==> config.mk <==
export PLATFORM = ihp-sg13g2
export DESIGN_NAME = design01_mat_row_fetch
export DESIGN_NICKNAME = d
export VERILOG_FILES = /design/src/rtl/design01_mat_row_fetch.sv
export SDC_FILE = /design/constraint.sdc
export NUM_CORES = 1
export LEC_CHECK = 0
export BUFFER_PORTS_ARGS = -buffer_cell sg13g2_buf_2
export CORE_ASPECT_RATIO = 0.9
export CORE_MARGIN = 17
export CORE_UTILIZATION = 46
export CTS_CLUSTER_SIZE = 5
export DETAILED_ROUTE_END_ITERATION = 12
export PLACE_DENSITY = 0.68
export SYNTH_ARGS = -nofsm -noshare
export SYNTH_HDL_FRONTEND = slang
export SYNTH_SLANG_ARGS = --single-unit
==> constraint.sdc <==
create_clock -name clk -period 1.3 [get_ports clk]
set_input_delay 0.195 -clock clk [delete_from_list [all_inputs] [get_ports clk]]
set_output_delay 0.195 -clock clk [all_outputs]
set_load 0.005 [all_outputs]
==> src/rtl/design01_mat_row_fetch.sv <==
// Row fetcher: streams word_count consecutive RAM words starting at base_addr
// through a first-word-fall-through buffer, framed with sop/eop and a done pulse.
module design01_mat_row_fetch #(
  parameter int ADDR_W     = 13,
  parameter int FIFO_DEPTH = 4
) (
  input  logic              clk,
  input  logic              reset_n,
  input  logic              start,
  input  logic [ADDR_W-1:0] base_addr,
  input  logic [ADDR_W:0]   word_count,
  output logic              busy,
  output logic              done,
  output logic [ADDR_W-1:0] mem_address,
  output logic              mem_chipselect,
  output logic              mem_clken,
  output logic              mem_write,
  output logic [3:0]        mem_byteenable,
  input  logic [31:0]       mem_readdata,
  output logic [31:0]       st_data,
  output logic              st_valid,
  input  logic              st_ready,
  output logic              st_sop,
  output logic              st_eop
);

  localparam int PTR_W = (FIFO_DEPTH > 2) ? $clog2(FIFO_DEPTH) : 1;
  localparam int CNT_W = PTR_W + 1;
  localparam int RES_W = CNT_W + 1;

  typedef enum logic [1:0] {
    IDLE,
    RUN,
    DRAIN
  } state_t;

  typedef struct packed {
    logic [31:0] data;
    logic        sop;
    logic        eop;
  } entry_t;

  state_t              state_q;
  state_t              state_d;

  logic [ADDR_W-1:0]   rd_addr_q;
  logic [ADDR_W:0]     remaining_q;
  logic                first_q;
  logic                inflight_q;
  logic                inflight_sop_q;
  logic                inflight_eop_q;
  logic                zero_done_q;

  entry_t              fifo_mem [FIFO_DEPTH];
  logic [PTR_W-1:0]    wr_ptr_q;
  logic [PTR_W-1:0]    rd_ptr_q;
  logic [CNT_W-1:0]    count_q;

  logic                accept_start;
  logic                zero_start;
  logic [RES_W-1:0]    reserved;
  logic                has_space;
  logic                issue;
  logic                last_issue;
  logic                push;
  logic                pop;
  logic                eop_pop;
  entry_t              head;

  assign accept_start = (state_q == IDLE) && start && (word_count != '0);
  assign zero_start   = (state_q == IDLE) && start && (word_count == '0);

  // A read is only issued when its returning word is guaranteed a FIFO slot,
  // counting words already buffered and the one still in flight from the RAM.
  assign reserved   = {1'b0, count_q} + RES_W'(inflight_q) + RES_W'(1);
  assign has_space  = reserved <= RES_W'(FIFO_DEPTH);
  assign issue      = (state_q == RUN) && (remaining_q != '0) && has_space;
  assign last_issue = issue && (remaining_q == (ADDR_W+1)'(1));

  assign push    = inflight_q;
  assign pop     = st_valid && st_ready;
  assign eop_pop = pop && st_eop;

  // NOTE: always_comb assigns every output a default first, so no path can
  // leave a signal unassigned and infer a latch.
  always_comb begin
    state_d = state_q;
    unique case (state_q)
      IDLE:    if (accept_start) state_d = RUN;
      RUN:     if (last_issue)   state_d = DRAIN;
      DRAIN:   if (eop_pop)      state_d = IDLE;
      default:                   state_d = IDLE;
    endcase
  end

  // NOTE: sequential state is updated with non-blocking assignments so every
  // register samples the pre-edge values of the others.
  always_ff @(posedge clk or negedge reset_n) begin
    if (!reset_n) begin
      state_q <= IDLE;
    end else begin
      state_q <= state_d;
    end
  end

  always_ff @(posedge clk or negedge reset_n) begin
    if (!reset_n) begin
      rd_addr_q      <= '0;
      remaining_q    <= '0;
      first_q        <= 1'b0;
      inflight_q     <= 1'b0;
      inflight_sop_q <= 1'b0;
      inflight_eop_q <= 1'b0;
      zero_done_q    <= 1'b0;
    end else begin
      inflight_q     <= issue;
      inflight_sop_q <= issue && first_q;
      inflight_eop_q <= last_issue;
      zero_done_q    <= zero_start;
      if (accept_start) begin
        rd_addr_q   <= base_addr;
        remaining_q <= word_count;
        first_q     <= 1'b1;
      end else if (issue) begin
        rd_addr_q   <= rd_addr_q + ADDR_W'(1);
        remaining_q <= remaining_q - (ADDR_W+1)'(1);
        first_q     <= 1'b0;
      end
    end
  end

  // NOTE: the FIFO storage has no reset; an entry is never read before it is
  // written because st_valid depends only on the reset occupancy count.
  always_ff @(posedge clk) begin
    if (push) begin
      fifo_mem[wr_ptr_q] <= '{data: mem_readdata, sop: inflight_sop_q, eop: inflight_eop_q};
    end
  end

  always_ff @(posedge clk or negedge reset_n) begin
    if (!reset_n) begin
      wr_ptr_q <= '0;
      rd_ptr_q <= '0;
      count_q  <= '0;
    end else begin
      if (push) wr_ptr_q <= wr_ptr_q + PTR_W'(1);
      if (pop)  rd_ptr_q <= rd_ptr_q + PTR_W'(1);
      unique case ({push, pop})
        2'b10:   count_q <= count_q + CNT_W'(1);
        2'b01:   count_q <= count_q - CNT_W'(1);
        default: count_q <= count_q;
      endcase
    end
  end

  // Head fields are gated by st_valid so the stream reads as zero when empty.
  assign head     = fifo_mem[rd_ptr_q];
  assign st_valid = (count_q != '0);
  assign st_data  = st_valid ? head.data : '0;
  assign st_sop   = st_valid && head.sop;
  assign st_eop   = st_valid && head.eop;

  assign busy = (state_q != IDLE);
  assign done = zero_done_q || ((state_q == DRAIN) && eop_pop);

  assign mem_address    = rd_addr_q;
  assign mem_chipselect = issue;
  assign mem_clken      = 1'b1;
  assign mem_write      = 1'b0;
  assign mem_byteenable = 4'b1111;

endmodule

==> ihp-sg13g2_excerpts/config.mk <==
# Some lines of ihp-sg13g2/config.mk
# A value set with ?= is a default, which the design's own settings replace.
export DONT_USE_CELLS += \
sg13g2_lgcp_1 \
sg13g2_sighold \
sg13g2_slgcp_1 \
sg13g2_dfrbp_2
export IO_PLACER_V ?= Metal2
export IO_PLACER_H ?= Metal3
export CORE_MARGIN ?= 17.5
export PLACE_DENSITY ?= 0.65
export MIN_ROUTING_LAYER    ?= Metal2
export MAX_ROUTING_LAYER    ?= Metal5
==> ihp-sg13g2_excerpts/tech.lef <==
# Some lines of ihp-sg13g2/lef/sg13g2_tech.lef
LAYER Metal2
  TYPE ROUTING ;
  DIRECTION VERTICAL ;
  PITCH 0.48 ;
  WIDTH 0.20 ;
END Metal2
LAYER Metal3
  TYPE ROUTING ;
  DIRECTION HORIZONTAL ;
  PITCH 0.42 ;
  WIDTH 0.20 ;
END Metal3
LAYER Metal4
  TYPE ROUTING ;
  DIRECTION VERTICAL ;
  PITCH 0.48 ;
  WIDTH 0.20 ;
END Metal4
LAYER Metal5
  TYPE ROUTING ;
  DIRECTION HORIZONTAL ;
  PITCH 0.42 ;
  WIDTH 0.20 ;
END Metal5
# Some lines of ihp-sg13g2/lef/sg13g2_stdcell.lef
SITE CoreSite
  CLASS CORE ;
  SIZE 0.48 BY 3.78 ;
END CoreSite
==> ihp-sg13g2_excerpts/setRC.tcl <==
# Some lines of ihp-sg13g2/setRC.tcl
# Resistance in kohm and capacitance in pF, per um of wire. Final timing uses extracted values instead.
set_layer_rc -layer Metal2 -resistance 2.53519E-03 -capacitance 1.69121E-04
set_layer_rc -layer Metal3 -resistance 1.54329E-03 -capacitance 1.82832E-04
set_layer_rc -layer Metal4 -resistance 6.31424E-04 -capacitance 1.66454E-04
set_layer_rc -layer Metal5 -resistance 6.84051E-04 -capacitance 8.57431E-05
set_wire_rc -signal -resistance 2.07259E-03 -capacitance 1.73072E-04
set_wire_rc -clock -resistance 2.48603E-03 -capacitance 1.44812E-04
==> ihp-sg13g2_excerpts/cells.lib <==
/* Parts of the Liberty data used for synthesis and timing (excerpt, values as in the source).
   Cells: for some kinds of gate, the type with the most instances after synthesis of run 1. It also
   covers part of the worst setup path after synthesis of run 1. Delay tables are given for some
   arcs of that path. Other cells, attributes and tables are omitted. */
/* ihp-sg13g2/lib/sg13g2_stdcell_typ_1p20V_25C.lib */
library (sg13g2_stdcell_typ_1p20V_25C) {
  delay_model : table_lookup;
  capacitive_load_unit (1,pf);
  leakage_power_unit : "1pW";
  time_unit : "1ns";
  voltage_unit : "1V";
  nom_temperature : 25;
  nom_voltage : 1.2;
  operating_conditions (sg13g2_stdcell_typ_1p20V_25C) {
    process : 1;
    temperature : 25;
    voltage : 1.2;
  }
  lu_table_template (TIMING_DELAY_7x7ds1) {
    variable_1 : input_net_transition;
    variable_2 : total_output_net_capacitance;
  }
  cell (sg13g2_buf_8) {
    area : 23.5872;
    pin (X) {
      direction : "output";
      function : "A";
      timing () {
        related_pin : "A";
        timing_sense : positive_unate;
        timing_type : combinational;
        cell_fall (TIMING_DELAY_7x7ds1) {
          index_1 ("0.0186, 0.0966, 0.174, 0.3294, 0.6408, 1.263, 2.5074");
          index_2 ("0.001, 0.1872, 0.312, 0.5184, 0.864, 1.44, 2.4");
          values ( \
            "0.0630408, 0.128584, 0.164302, 0.222447, 0.319423, 0.480942, 0.749679", \
            "0.100198, 0.166951, 0.202729, 0.260967, 0.357986, 0.519298, 0.787991", \
            "0.124937, 0.193854, 0.229647, 0.287936, 0.384826, 0.546217, 0.814808", \
            "0.160674, 0.234479, 0.270332, 0.328381, 0.425315, 0.58644, 0.855168", \
            "0.209615, 0.292884, 0.329405, 0.386781, 0.483137, 0.643491, 0.912004", \
            "0.270826, 0.368124, 0.405768, 0.465241, 0.5607, 0.720198, 0.98756", \
            "0.347584, 0.465706, 0.509064, 0.569767, 0.666411, 0.82741, 1.09411" \
          );
        }
      }
    }
    pin (A) {
      direction : "input";
      capacitance : 0.00856578;
    }
  }
  cell (sg13g2_dfrbpq_1) {
    area : 48.9888;
    cell_leakage_power : 510.516;
    pin (Q) {
      direction : "output";
      function : "IQ";
    }
    pin (CLK) {
      direction : "input";
      capacitance : 0.00276968;
    }
    pin (D) {
      direction : "input";
      capacitance : 0.00141962;
    }
    pin (RESET_B) {
      direction : "input";
      capacitance : 0.00508666;
    }
    ff (IQ,IQN) {
      clear : "RESET_B'";
      clocked_on : "CLK";
      next_state : "D";
    }
  }
  cell (sg13g2_mux2_1) {
    area : 18.144;
    cell_leakage_power : 246.339;
    pin (X) {
      direction : "output";
      function : "(!S*A0)+(S*A1)";
    }
    pin (A0) {
      direction : "input";
      capacitance : 0.00278055;
    }
    pin (A1) {
      direction : "input";
      capacitance : 0.00288461;
    }
    pin (S) {
      direction : "input";
      capacitance : 0.00505031;
    }
  }
  cell (sg13g2_nor2_1) {
    area : 7.2576;
    pin (Y) {
      direction : "output";
      function : "!(A+B)";
      timing () {
        related_pin : "B";
        timing_sense : negative_unate;
        timing_type : combinational;
        cell_fall (TIMING_DELAY_7x7ds1) {
          index_1 ("0.0186, 0.0966, 0.174, 0.3294, 0.6408, 1.263, 2.5074");
          index_2 ("0.001, 0.0234, 0.039, 0.0648, 0.108, 0.18, 0.3");
          values ( \
            "0.0219387, 0.0737406, 0.108211, 0.165142, 0.260506, 0.419373, 0.68405", \
            "0.0431965, 0.119781, 0.157191, 0.215366, 0.310773, 0.469518, 0.734276", \
            "0.0545436, 0.154157, 0.198188, 0.261703, 0.359724, 0.518755, 0.783124", \
            "0.0688692, 0.205559, 0.262306, 0.339533, 0.449556, 0.615191, 0.880689", \
            "0.0873237, 0.280785, 0.358076, 0.459941, 0.597672, 0.790102, 1.0737", \
            "0.10902, 0.384406, 0.495475, 0.63532, 0.822689, 1.06863, 1.40788", \
            "0.131103, 0.515321, 0.67762, 0.882984, 1.14255, 1.48329, 1.92656" \
          );
        }
      }
    }
    pin (A) {
      direction : "input";
      capacitance : 0.00304068;
    }
    pin (B) {
      direction : "input";
      capacitance : 0.00291906;
    }
  }
  cell (sg13g2_nor2b_1) {
    area : 9.072;
    cell_leakage_power : 130.258;
    pin (Y) {
      direction : "output";
      function : "!(A+!B_N)";
    }
    pin (A) {
      direction : "input";
      capacitance : 0.00292348;
    }
    pin (B_N) {
      direction : "input";
      capacitance : 0.00226593;
    }
  }
}
## Cells and area after synthesis of run 1, for the excerpt's cell types

Instances and area:

| library cell | number | area of all instances (um^2) |
|---|---|---|
| dfrbpq_1 | 177 | 8671.0 |
| mux2_1 | 138 | 2503.9 |
| nor2b_1 | 39 | 353.8 |
| nor2_1 | 17 | 123.4 |
| buf_8 | 7 | 165.1 |
| other types (29) | 273 | 3546.5 |
| total | 651 | 15363.7 |

## Cell delays on the worst setup path before layout of run 1

Ideal clock, no wire load.

| launch | value |
|---|---|
| path kind | register to register |
| clock arrival at the launching flip-flop | 0.0000 ns |

Arc by arc:

| library cell | arc | edges | input transition (ns) | fanout | load capacitance (pF) | arc delay (ns) |
|---|---|---|---|---|---|---|
| dfrbpq_1 | CLK->Q | rise->fall | 0.0000 | 1 | 0.0084 | 0.1635 |
| buf_8 | A->X | fall->fall | 0.0358 | 7 | 0.0266 | 0.0802 |
| nor4_2 | A->Y | fall->rise | 0.0261 | 5 | 0.0145 | 0.1944 |
| and4_1 | D->X | rise->rise | 0.1838 | 1 | 0.0087 | 0.2192 |
| buf_8 | A->X | rise->rise | 0.0632 | 8 | 0.0239 | 0.0865 |
| nor2_1 | B->Y | rise->fall | 0.0274 | 1 | 0.0084 | 0.0424 |
| buf_8 | A->X | fall->fall | 0.0428 | 9 | 0.0553 | 0.0938 |
| buf_8 | A->X | fall->fall | 0.0367 | 10 | 0.0413 | 0.0859 |
| a22oi_1 | A2->Y | fall->rise | 0.0314 | 1 | 0.0031 | 0.0786 |
| nand2_1 | B->Y | rise->fall | 0.0716 | 1 | 0.0014 | 0.0538 |

| end of the path | value |
|---|---|
| arrival time | 1.0984 ns |
| required time | 1.1797 ns |
| path slack | 0.0812 ns |

==> results.md, run 1 <==
* Outcome: finished, violations left
* Violated checks: max-fanout violations, negative setup slack
* Leakage at 949 nW
* FF+latch count, synth at 177
* Max-fanout violation count at 1
* Crit. End Element: output pin
* Fin area at 0.0201 mm^2
* Share of cells above drive strength 1 at 0.253
* Routed vias/inst at 5.63
* Slew @ Worst Pin at 0.236 ns
* Initial antenna violation count at 0
* Final period utilization at 1.08
* Largest net degree at the start of global routing at 17
* Worst-Skew Late Latency at 0.37 ns
* Clock sink count at 177
* Number of routed nets with antenna violations at 0
* Via count at 5828
* Fillers at 1565
* Final worst slack at -0.0994 ns
* Floorplan row count at 45
* Tapcell Cnt at 0
* Final hold viol count at 0
* Worst Setup Path Type: reg2out
* Grt total ovfl at 0
* Place WS at -0.0212 ns
* Required @ worst endpoint at 1.11 ns
* Core Area at 0.0327 mm^2
* DP Area at 0.0177 mm^2
* Crit path arrival time at 1.20 ns
* 1st-iter DRT viols at 231
* Sequential fraction of the synthesis area at 0.564
* Clock-pin slew on the worst setup and hold paths at 0.03 ns
* First-pass GRT wire length at 43300 um
* Synth area leaders: dfrbpq_1, mux2_1, mux4_1
* Total CTS buffers at 49
* ANT cells at 0
* Most used cell, CP: buf_8
* Initial Util at 0.470
* Deepest clock path buffer count at 3
* Slowest cell on the critical path: mux4_1
* Max Cap Viol at 0
* Fin. max-slew vios at 0
* Delay-heaviest family, CP: buffers and inverters
* YS warnings at 1
* PwrDens at 1340 mW/mm^2
* VDD IR max at 14.2 mV
* Register Area at 0.00868 mm^2
* WL/cell at 27.1 um
* CP cell instances: buf_8 -> buf_8 -> mux4_1 -> nor2b_2 -> buf_2
* Layout Cells excl Fill at 1036
* Worst Setup Start Kind: flop
* Fmax at 715 MHz
* CTS Root Buffer Type: buf_8
* Die Height at 207 um
* GRT Resource Usage Total at 0.0797
* Residual DRC at 0
* Layout area overhead at 30.5%
* Final GP Congestion at 0.511
* Commonest cells post-synth: dfrbpq_1, mux2_1, nor2b_1, mux4_1, buf_1
* Area of the mapped netlist at 0.0154 mm^2
* PortBufs at 113
* Min Tclk post-route at 1.40 ns
* Clock skew at 0.00476 ns
* I/O pins at 120
* Largest area contributor in the netlist: dfrbpq_1
* Final nets at 1086
* Die area at 0.0470 mm^2
* Vias in the first global route at 6433
* Slowest stage delay, CP at 0.23 ns
* Multi-input logic area at 0.00613 mm^2
* Post-synth top flop: dfrbpq_1
* RSZ-0062 raised after global routing: yes
* Finish-stage setup viols at 36
* Count leader, synth: dfrbpq_1
* Distinct cell type count after synthesis at 34
* Worst-path maximum fanout at 5
* Drt total wl at 28000 um
* First-pass iteration count of the detailed router at 4
* TritonCTS clock tree: built
* Htree depth at 5
* Post-synth top area share at 0.564
* Worst slew margin at 0.906
* Cell count after synthesis at 651
* Syn avg cell area at 23.6 um^2
* DP HPWL at 20800 um
* Horiz. Die Dim at 227 um
* Placed insts at 938
* Worst Hold Class: in2reg
* Bufs and invs on worst path at 3
==> metal layers <==
| layer | global-route usage | wire, um |
|---|---|---|
| Metal2 | 0.187 | 14900 |
| Metal3 | 0.137 | 12800 |
| Metal4 | 0 | 312 |
| Metal5 | 0 | 0 |
==> report_power, final <==
group	switching (W)	internal (W)
combinational	0.00352	0.00582
sequential	0.00102	0.0110
clock	0.00175	0.00368
total	0.00629	0.0205
==> stage by stage <==
stage / total power (W) / utilization / hold slack [ns] / setup TNS, ns
6_report: 0.0268 / 0.614 / 0.0268 / -2.31
5_1_grt: 0.0282 / 0.614 / -0.000421 / -5.30
4_1_cts: 0.0266 / 0.606 / 0.00306 / -4.51
3_5_place_dp: 0.0206 / 0.542 / 0.276 / -0.136
3_3_place_gp: 0.0204 / 0.542 / 0.278 / -0.0719
2_1_floorplan: 0.0179 / - / 0.259 / 0
==> logic make-up (layout without fill, tap and decap cells) <==
group | after synthesis | after routing | share of synthesized area
flip-flops | 177 | 177 | 0.564
XOR/XNOR | 10 | 10 | 0.00945
other | 2 | 142 | 0.000945
multiplexers | 172 | 172 | 0.247
AO/OA/AOI/OAI | 63 | 63 | 0.0435
buffers and inverters | 74 | 319 | 0.0412
AND/OR/NAND/NOR | 153 | 153 | 0.0932
==> layout make-up <==
class	count	share of cell area
Timing Repair Buffer	233	0.125
Clock inverter	15	0.00407
Tie cell	142	0.0514
Inverter	22	0.00597
Sequential cell	177	0.433
Clock buffer	49	0.0750
Multi-Input combinational cell	398	0.306
==> flip-flops by register name (all words and copies together), names as in the netlist, 2 cells and up <==
register and flops:
fifo_mem 136, remaining_q 14, mem_address 13, count_q 3, rd_ptr_q 2, state_q 2, wr_ptr_q 2
==> worst register-to-register path, delay by kind of cell (launching register included) <==
family                 cells  stage delay [ns]
AOI/OAI and AO/OA          1             0.11
and+or+nand+nor            1             0.13
DFF                        1             0.21
muxes                      1             0.22
buffers and inverters      8             0.57
==> repair_timing <==
| action | CTS | global route |
|---|---|---|
| hold buffers | 3 | 2 |
| setup buffers | 19 | 14 |
| hold endpoints to repair | 3 | 2 |
| pin swaps | 6 | 10 |
| resized for setup | 28 | 41 |
| setup endpoints to repair | 38 | 59 |
| cloned | 0 | 0 |
==> layout by cell type, fill, tap and decap left out, types with 3 or more instances in the layout <==
cell type and count:
dlygate4sd3_1 5, tiehi 141, buf_8 49, and2_1 6, a22oi_1 16, mux4_1 34
nor4_1 6, nor4_2 5, nor2b_1 28, nor2b_2 11, nand3_1 14, nor3_2 5
buf_16 21, nand2b_1 3, dfrbpq_2 7, dfrbpq_1 170, buf_1 58, o21ai_1 28
nor2_2 3, nand2_1 26, nor2_1 16, a21oi_2 11, inv_1 37, xnor2_1 6
buf_4 8, nand4_1 7, buf_2 141, a21oi_1 6, nand3b_1 4, nor3_1 12
and4_1 3, xor2_1 4, mux2_1 138
==> final timing paths <==
check	startpoint	end	slack, ns	depth (start not counted)
max in group asynchronous	reset_n	remaining_q[13]	0.86	3
max reg2reg	rd_ptr_q[0]	state_q[1]	-0.06	11
min	base_addr[0]	mem_address[0]	0.03	3
min in group asynchronous	reset_n	mem_address[5]	0.09	1
max	rd_ptr_q[0]	st_data[11]	-0.1	5
min reg2reg	first_q	inflight_sop_q	0.28	2
Power figures use the tool's default switching activity.
==> inputs of run 2 (changes only) <==
--- a/config.mk
+++ b/config.mk
@@ -5,6 +5,7 @@
 export SDC_FILE = /design/constraint.sdc
 export NUM_CORES = 1
 export LEC_CHECK = 0
+export ABC_CLOCK_PERIOD_IN_PS = 1300
 export BUFFER_PORTS_ARGS = -buffer_cell sg13g2_buf_2
 export CORE_ASPECT_RATIO = 0.9
 export CORE_MARGIN = 17
==> constraint.sdc (replaced) <==
create_clock -name clk -period 1.3 [get_ports clk]
set_input_delay 0.26 -clock clk [delete_from_list [all_inputs] [get_ports clk]]
set_output_delay 0.26 -clock clk [all_outputs]
set_load 0.005 [all_outputs]
==> results.md, run 2 (same netlist as run 1, synthesis figures left out) <==
* Outcome: finished, violations left
* Violated checks: max-fanout violations, negative setup slack
* Final nets at 1085 (-0.092%)
* Fillers at 1630 (+4.2%)
* I/O pins at 120 (unchanged)
* Tapcell Cnt at 0 (unchanged)
* Layer with the highest usage: Metal2
* Clock skew at 0.00561 ns (+0.000859 ns)
* Number of routed nets with antenna violations at 0 (unchanged)
* Worst Setup Path Type: reg2out
* Die Height at 207 um (unchanged)
* Multi-input logic area at 0.00610 mm^2 (-0.50%)
* Layout area overhead at 29.0%
* Grt Metal4 use at 0 (unchanged)
* Die area at 0.0470 mm^2 (unchanged)
* First-pass GRT wire length at 43000 um (-0.80%)
* Largest net degree at the start of global routing at 17 (unchanged)
* Worst-path maximum fanout at 5 (unchanged)
* Bufs and invs on worst path at 3 (unchanged)
* Max Cap Viol at 0 (unchanged)
* WL/cell at 26.4 um (-2.6%)
* Slew @ Worst Pin at 0.240 ns (+0.00357 ns)
* Grt total ovfl at 0 (unchanged)
* Min Tclk post-route at 1.46 ns (+0.0629 ns)
* VDD IR max at 23.0 mV (+61%)
* TritonCTS clock tree: built
* Initial Util at 0.470 (unchanged)
* GRT Resource Usage Total at 0.0786 (-0.00118)
* CP cell instances: buf_8 -> buf_4 -> mux4_1 -> nor2b_2 -> buf_2
* Max-fanout violation count at 1 (unchanged)
* Metal2 Usage GRT at 0.184 (-0.00331)
* Share of cells above drive strength 1 at 0.239 (-0.0142)
* Via count at 5756 (-1.2%)
* Htree depth at 5 (unchanged)
* Worst Setup Start Kind: flop
* Total CTS buffers at 49 (unchanged)
* Fmax at 684 MHz (-4.3%)
* Worst slew margin at 0.904 (-0.00142)
* Register Area at 0.00868 mm^2 (unchanged)
* Drt total wl at 27300 um (-2.7%)
* PwrDens at 1340 mW/mm^2 (about the same)
* Max FFs per register at 136 (unchanged)
* 1st-iter DRT viols at 233 (+0.87%)
* Deepest clock path buffer count at 3 (unchanged)
* Clock-pin slew on the worst setup and hold paths at 0.03 ns (about the same)
* Final GP Congestion at 0.511 (about the same)
* Core Area at 0.0327 mm^2 (unchanged)
* Pwr Total at 0.0265 W (-1.2%)
* Layout Cells excl Fill at 1035 (-0.097%)
* Slowest stage delay, CP at 0.22 ns (about the same)
* Fin. max-slew vios at 0 (unchanged)
* Final worst slack at -0.162 ns (-0.0629 ns)
* Floorplan row count at 45 (unchanged)
* Placed insts at 956 (+1.9%)
* Final period utilization at 1.12 (+0.0484)
* Worst Hold Class: in2reg
* Final hold viol count at 0 (unchanged)
* ANT cells at 0 (unchanged)
* PortBufs at 113 (unchanged)
* Delay-heaviest family, CP: buffers and inverters
* Leakage at 949 nW (about the same)
* Required @ worst endpoint at 1.04 ns (-0.07 ns)
* Finish-stage setup viols at 36 (unchanged)
* Crit path arrival time at 1.20 ns (about the same)
* Crit. End Element: output pin
* GR Util Metal3 at 0.135 (-0.00160)
* Clock sink count at 177 (unchanged)
* CP startpoint: rd_ptr_q[0]
* Commonest non-fill, non-tap cell in the layout: dfrbpq_1
* Top reg by flops: fifo_mem
* RSZ-0062 raised after global routing: yes
* CTS Root Buffer Type: buf_8
* Worst Min Path Start: word_count[4]
* First-pass iteration count of the detailed router at 4 (unchanged)
* Horiz. Die Dim at 227 um (unchanged)
* Worst-Skew Late Latency at 0.37 ns (about the same)
* Slowest cell on the critical path: dfrbpq_2
* Most frequent cells in the layout: dfrbpq_1, tiehi, mux2_1
* DP HPWL at 20800 um (+0.11%)
* Vias in the first global route at 6469 (+0.56%)
* Reg-to-Reg Start: remaining_q[1]
* Residual DRC at 0 (unchanged)
* Initial antenna violation count at 0 (unchanged)
* Routed vias/inst at 5.56 (-1.1%)
-- run 2: changes by cell type in the layout (fill, tap and decap cells not counted), moves of 4 or more --
cell           previous run  this run
buf_1                    58        71
buf_16                   21        17
buf_2                   141       136
dlygate4sd3_1             5         0
nor2b_2                  11         5
nor2b_1                  28        34
-- run 2: repair_timing --
item | in CTS | in global routing
pin swaps | 6 | 4
gates resized for setup | 29 | 16
hold buffers | 0 | 0
endpoints found under the setup margin | 37 | 56
setup buffers | 11 | 4
-- run 2: through the flow --
| stage | util | TNS, ns | area (um^2) | setup WS [ns] | hold slack, ns |
|---|---|---|---|---|---|
| detailed placement | 0.547 | -0.945 | 17900 | -0.0735 | 0.278 |
| global route | 0.607 | -7.96 | 19800 | -0.244 | 0.0563 |
| global placement | 0.547 | -1.06 | 17900 | -0.0820 | 0.278 |
| finish | 0.607 | -4.64 | 19800 | -0.162 | 0.0840 |
| floorplan | - | 0 | 16400 | 0.0767 | 0.259 |
| CTS | 0.603 | -6.04 | 19700 | -0.202 | 0.0587 |
-- run 2: per-layer routing --
metal | part of all wire | routed length (um) | up-vias
Metal1 | - | - | 3132
Metal2 | 0.53 | 14400 | 2581
Metal3 | 0.47 | 12700 | 43
Metal4 | 0.0084 | 229 | 0
Metal5 | 0 | 0 | -
-- run 2: worst min-delay path: cells and delay by family --
| kind | cells | cell delay [ns] |
|---|---|---|
| buffers and inverters | 1 | 0.06 |
| AOI/OAI and AO/OA | 1 | 0.05 |
| and+or+nand+nor | 1 | 0.04 |
-- run 2: path summary, 6_finish.rpt --
| check | to | slack (ns) | cells after the start |
|---|---|---|---|
| min in group asynchronous | mem_address[2] | 0.13 | 1 |
| max in group asynchronous | remaining_q[7] | 0.84 | 3 |
| hold / removal | remaining_q[4] | 0.08 | 3 |
| setup reg to reg | mem_address[3] | 0.04 | 8 |
| hold reg to reg | inflight_sop_q | 0.29 | 2 |
| setup / recovery | st_data[1] | -0.16 | 5 |
-- run 2: layout make-up --
type,instances,area share
clock inverter,15,0.00412
timing repair buffer,232,0.115
sequential,177,0.438
clock buffer,49,0.0759
multi-input combinational,398,0.308
tie,142,0.0520
inverter,22,0.00668
-- run 2: power by group --
part	switching, W	internal, W
Sequential	0.000976	0.0110
Combinational	0.00349	0.00559
Clock	0.00175	0.00368
Total	0.00621	0.0203
==> inputs of run 3 (changes only) <==
--- a/config.mk
+++ b/config.mk
@@ -5,6 +5,7 @@
 export SDC_FILE = /design/constraint.sdc
 export NUM_CORES = 1
 export LEC_CHECK = 0
+export ABC_AREA = 1
 export ABC_CLOCK_PERIOD_IN_PS = 1300
 export BUFFER_PORTS_ARGS = -buffer_cell sg13g2_buf_2
 export CORE_ASPECT_RATIO = 0.9
@@ -12,7 +13,7 @@
 export CORE_UTILIZATION = 46
 export CTS_CLUSTER_SIZE = 5
 export DETAILED_ROUTE_END_ITERATION = 12
-export PLACE_DENSITY = 0.68
+export PLACE_DENSITY = 0.67
 export SYNTH_ARGS = -nofsm -noshare
 export SYNTH_HDL_FRONTEND = slang
 export SYNTH_SLANG_ARGS = --single-unit
==> results.md, run 3 <==
* FF+latch count, synth at 177 (unchanged)
* Floorplan row count at 45 (unchanged)
* Crit. End Element: output pin
* Place WS at -0.126 ns (-0.0525 ns)
* Slowest cell on the critical path: dfrbpq_2
* 1st-iter DRT viols at 324 (+39%)
* Largest net degree at the start of global routing at 17 (unchanged)
* RR Endpoint: mem_address[11]
* CTS Root Buffer Type: buf_8
* Vias in the first global route at 7969 (+23%)
* Max FFs per register at 136 (unchanged)
* Horiz. Die Dim at 229 um (+0.94%)
* First-pass GRT wire length at 49300 um (+15%)
* VDD IR max at 30.4 mV (+32%)
* Max-fanout violation count at 1 (unchanged)
* Crit path arrival time at 1.25 ns (+0.05 ns)
* Layout area overhead at 37.8%
* Area of the mapped netlist at 0.0157 mm^2 (+2.2%)
* Delay-heaviest family, CP: buffers and inverters
* I/O pins at 120 (unchanged)
* Most used cell, CP: buf_8
* Reg-to-Reg Start: remaining_q[4]
* Sequential Power Share at 0.435 (-0.018)
* Outcome: finished, violations left
* R2R setup slack at -0.17 ns (-0.21 ns)
* Number of routed nets with antenna violations at 0 (unchanged)
* Largest area contributor in the netlist: dfrbpq_1
* Leakage at 880 nW (-7.3%)
* Register-to-Register Path Depth at 14 (+6)
* Clock-pin slew on the worst setup and hold paths at 0.03 ns (about the same)
* ANT cells at 0 (unchanged)
* Slowest stage delay, CP at 0.20 ns (-0.02 ns)
* PwrDens at 1240 mW/mm^2 (-7.2%)
* WHS at 0.0826 ns (-0.00146 ns)
* Violated checks: max-fanout violations, negative setup slack
* Final GP Congestion at 0.529 (+3.4%)
* Deepest clock path buffer count at 3 (unchanged)
* RSZ-0062 raised after global routing: yes
* Share of cells above drive strength 1 at 0.226 (-0.0122)
* Commonest cells post-synth: nand2_1, o21ai_1, dfrbpq_1, inv_1, a21oi_1
* Worst-path maximum fanout at 7 (+2)
* Grt total ovfl at 0 (unchanged)
* Via count at 7704 (+34%)
* Int Power at 0.0195 W (-3.9%)
* GRT Resource Usage Total at 0.0844 (+0.00583)
* Sequential fraction of the synthesis area at 0.552 (-0.0123)
* TritonCTS clock tree: built
* WHS Endpoint: mem_address[5]
* Required @ worst endpoint at 1.04 ns (about the same)
* Slew @ Worst Pin at 0.237 ns (-0.00300 ns)
* Worst Min Path Start: base_addr[5]
* Drt total wl at 31400 um (+15%)
* Final core occ at 0.654 (+0.0478)
* Clock group share of total power at 0.204 (about the same)
* Clock skew at 0.00946 ns (+0.00385 ns)
* Final period utilization at 1.16 (+0.0336)
* Finish-stage setup viols at 65 (+81%)
* Initial antenna violation count at 0 (unchanged)
* Final hold viol count at 0 (unchanged)
* YS warnings at 1 (unchanged)
* Syn avg cell area at 15.3 um^2 (-35%)
* Min Tclk post-route at 1.51 ns (+0.0437 ns)
* Distinct cell type count after synthesis at 29 (-15%)
* Sw Pwr at 0.00734 W (+18%)
* Worst Setup Start Kind: flop
* Combinational power share at 0.361 (+0.019)
* Core Area at 0.0331 mm^2 (+1.2%)
* Final nets at 1512 (+39%)
* Fillers at 1651 (+1.3%)
* Worst Setup Path Type: reg2out
* Cell count after synthesis at 1028 (+58%)
* Clock sink count at 177 (unchanged)
* Initial Util at 0.475 (+0.00451)
* Fin. max-slew vios at 0 (unchanged)
* First-pass iteration count of the detailed router at 5 (+1)
* PortBufs at 113 (unchanged)
* Tapcell Cnt at 0 (unchanged)
* Residual DRC at 0 (unchanged)
* Hold-fix buffers at CTS at 0 (unchanged)
* WL/cell at 21.5 um (-19%)
* Most frequent cells in the layout: o21ai_1, nand2_1, dfrbpq_1
* Top reg by flops: fifo_mem
* Count leader, synth: nand2_1
* Htree depth at 5 (unchanged)
* Die area at 0.0479 mm^2 (+1.9%)
* Bufs and invs on worst path at 6 (+3)
* Post-synth top flop: dfrbpq_1
* Post-synth top area share at 0.552 (-0.0123)
* Synth area leaders: dfrbpq_1, o21ai_1, nand2_1
* Routed vias/inst at 5.27 (-5.2%)
* Worst slew margin at 0.906 (+0.00120)
* Max Cap Viol at 0 (unchanged)
* Commonest non-fill, non-tap cell in the layout: o21ai_1
* Worst-Skew Late Latency at 0.37 ns (about the same)
* Die Height at 209 um (+0.92%)
* Fmax at 664 MHz (-2.9%)
* DP HPWL at 22200 um (+6.6%)
* Final worst slack at -0.206 ns (-0.0437 ns)
* CP cell instances: inv_4 -> buf_8 -> buf_4 -> buf_16 -> buf_8 -> nand2b_1 -> nand3_1 -> a21oi_1 -> buf_2
* Switching portion of total power at 0.273 (+0.0390)
* Worst Hold Class: in2reg
* WHS Path Cells at 3 (unchanged)
* Total CTS buffers at 49 (unchanged)
## run 3: changes by cell type after synthesis, moves of 70 or more
cell,change
a21oi_1,+70
inv_1,+75
mux2_1,-138
nand2_1,+179
nand2b_1,+71
o21ai_1,+162
## run 3: how the worst max path moves through the flow
stage	from	end	slack, ns	cells after the start
final	rd_ptr_q[0]	st_data[26]	-0.21	9
after detailed placement	word_count[12]	mem_address[1]	-0.13	10
after global placement	word_count[2]	mem_address[6]	-0.05	9
after CTS	rd_ptr_q[0]	done	-0.26	7
after floorplan	mem_address[0]	mem_address[12]	0.08	10
after global routing	rd_ptr_q[0]	done	-0.31	7
## run 3: stage by stage
| stage | setup TNS, ns | total power [W] | cell area, um^2 | std cells |
|---|---|---|---|---|
| CTS | -7.52 | 0.0258 | 20900 | 1448 |
| global placement | -0.761 | 0.0188 | 18400 | 1352 |
| detailed placement | -2.43 | 0.0190 | 18400 | 1353 |
| global route | -15.23 | 0.0284 | 21600 | 1462 |
| floorplan | 0 | 0.0160 | 16700 | 1168 |
| finish | -9.24 | 0.0268 | 21600 | 1462 |
## run 3: cell type report
type	instances	area, um^2	share of cell area
clock buffer	49	1500	0.0695
clock inverter	15	81.6	0.00377
inverter	99	582	0.0269
multi-input combinational	675	6170	0.285
sequential	177	8690	0.401
tie	142	1030	0.0476
timing repair buffer	305	3590	0.166
## run 3: power by group through the flow
stage	logic (W)	clock network [W]	registers, W
2_1_floorplan	0.00459	0	0.0115
3_3_place_gp	0.00715	0	0.0116
3_5_place_dp	0.00730	0	0.0117
4_1_cts	0.00865	0.00554	0.0116
5_1_grt	0.0107	0.00577	0.0119
6_report	0.00970	0.00547	0.0117
## run 3: logic make-up after synthesis
| family | Yosys count | synth area share |
|---|---|---|
| AOI/OAI and AO/OA | 272 | 0.158 |
| xor gates and xnor gates | 12 | 0.0111 |
| buffers and inverters | 174 | 0.0735 |
| DFF | 177 | 0.552 |
| other | 2 | 0.000924 |
| and+or+nand+nor | 391 | 0.204 |
## run 3: worst reg2reg max path, stage delays in order, from the launching register on
cell and delay, ns:
dfrbpq_2 0.19, nor4_2 0.18, nand2_2 0.09, nor2_2 0.08
inv_2 0.05, nor2_2 0.06, nor2_2 0.06, buf_1 0.07
buf_2 0.08, buf_8 0.08, nor2_2 0.11, buf_2 0.12
buf_8 0.08, a22oi_1 0.05, o21ai_1 0.04
## run 3: repair_timing
| item | CTS | global route |
|---|---|---|
| pin swaps | 38 | 36 |
| gates cloned | 0 | 0 |
| setup buffers | 53 | 24 |
| endpoints found under the setup margin | 55 | 68 |
| gates resized for setup | 120 | 92 |
## run 3: routing by layer
| metal | GRT usage | vias to the layer above | wire length (um) |
|---|---|---|---|
| Metal5 | 0 | - | 0 |
| Metal4 | 0 | 0 | 514 |
| Metal3 | 0.142 | 101 | 13800 |
| Metal2 | 0.200 | 3403 | 17100 |
| Metal1 | - | 4200 | - |
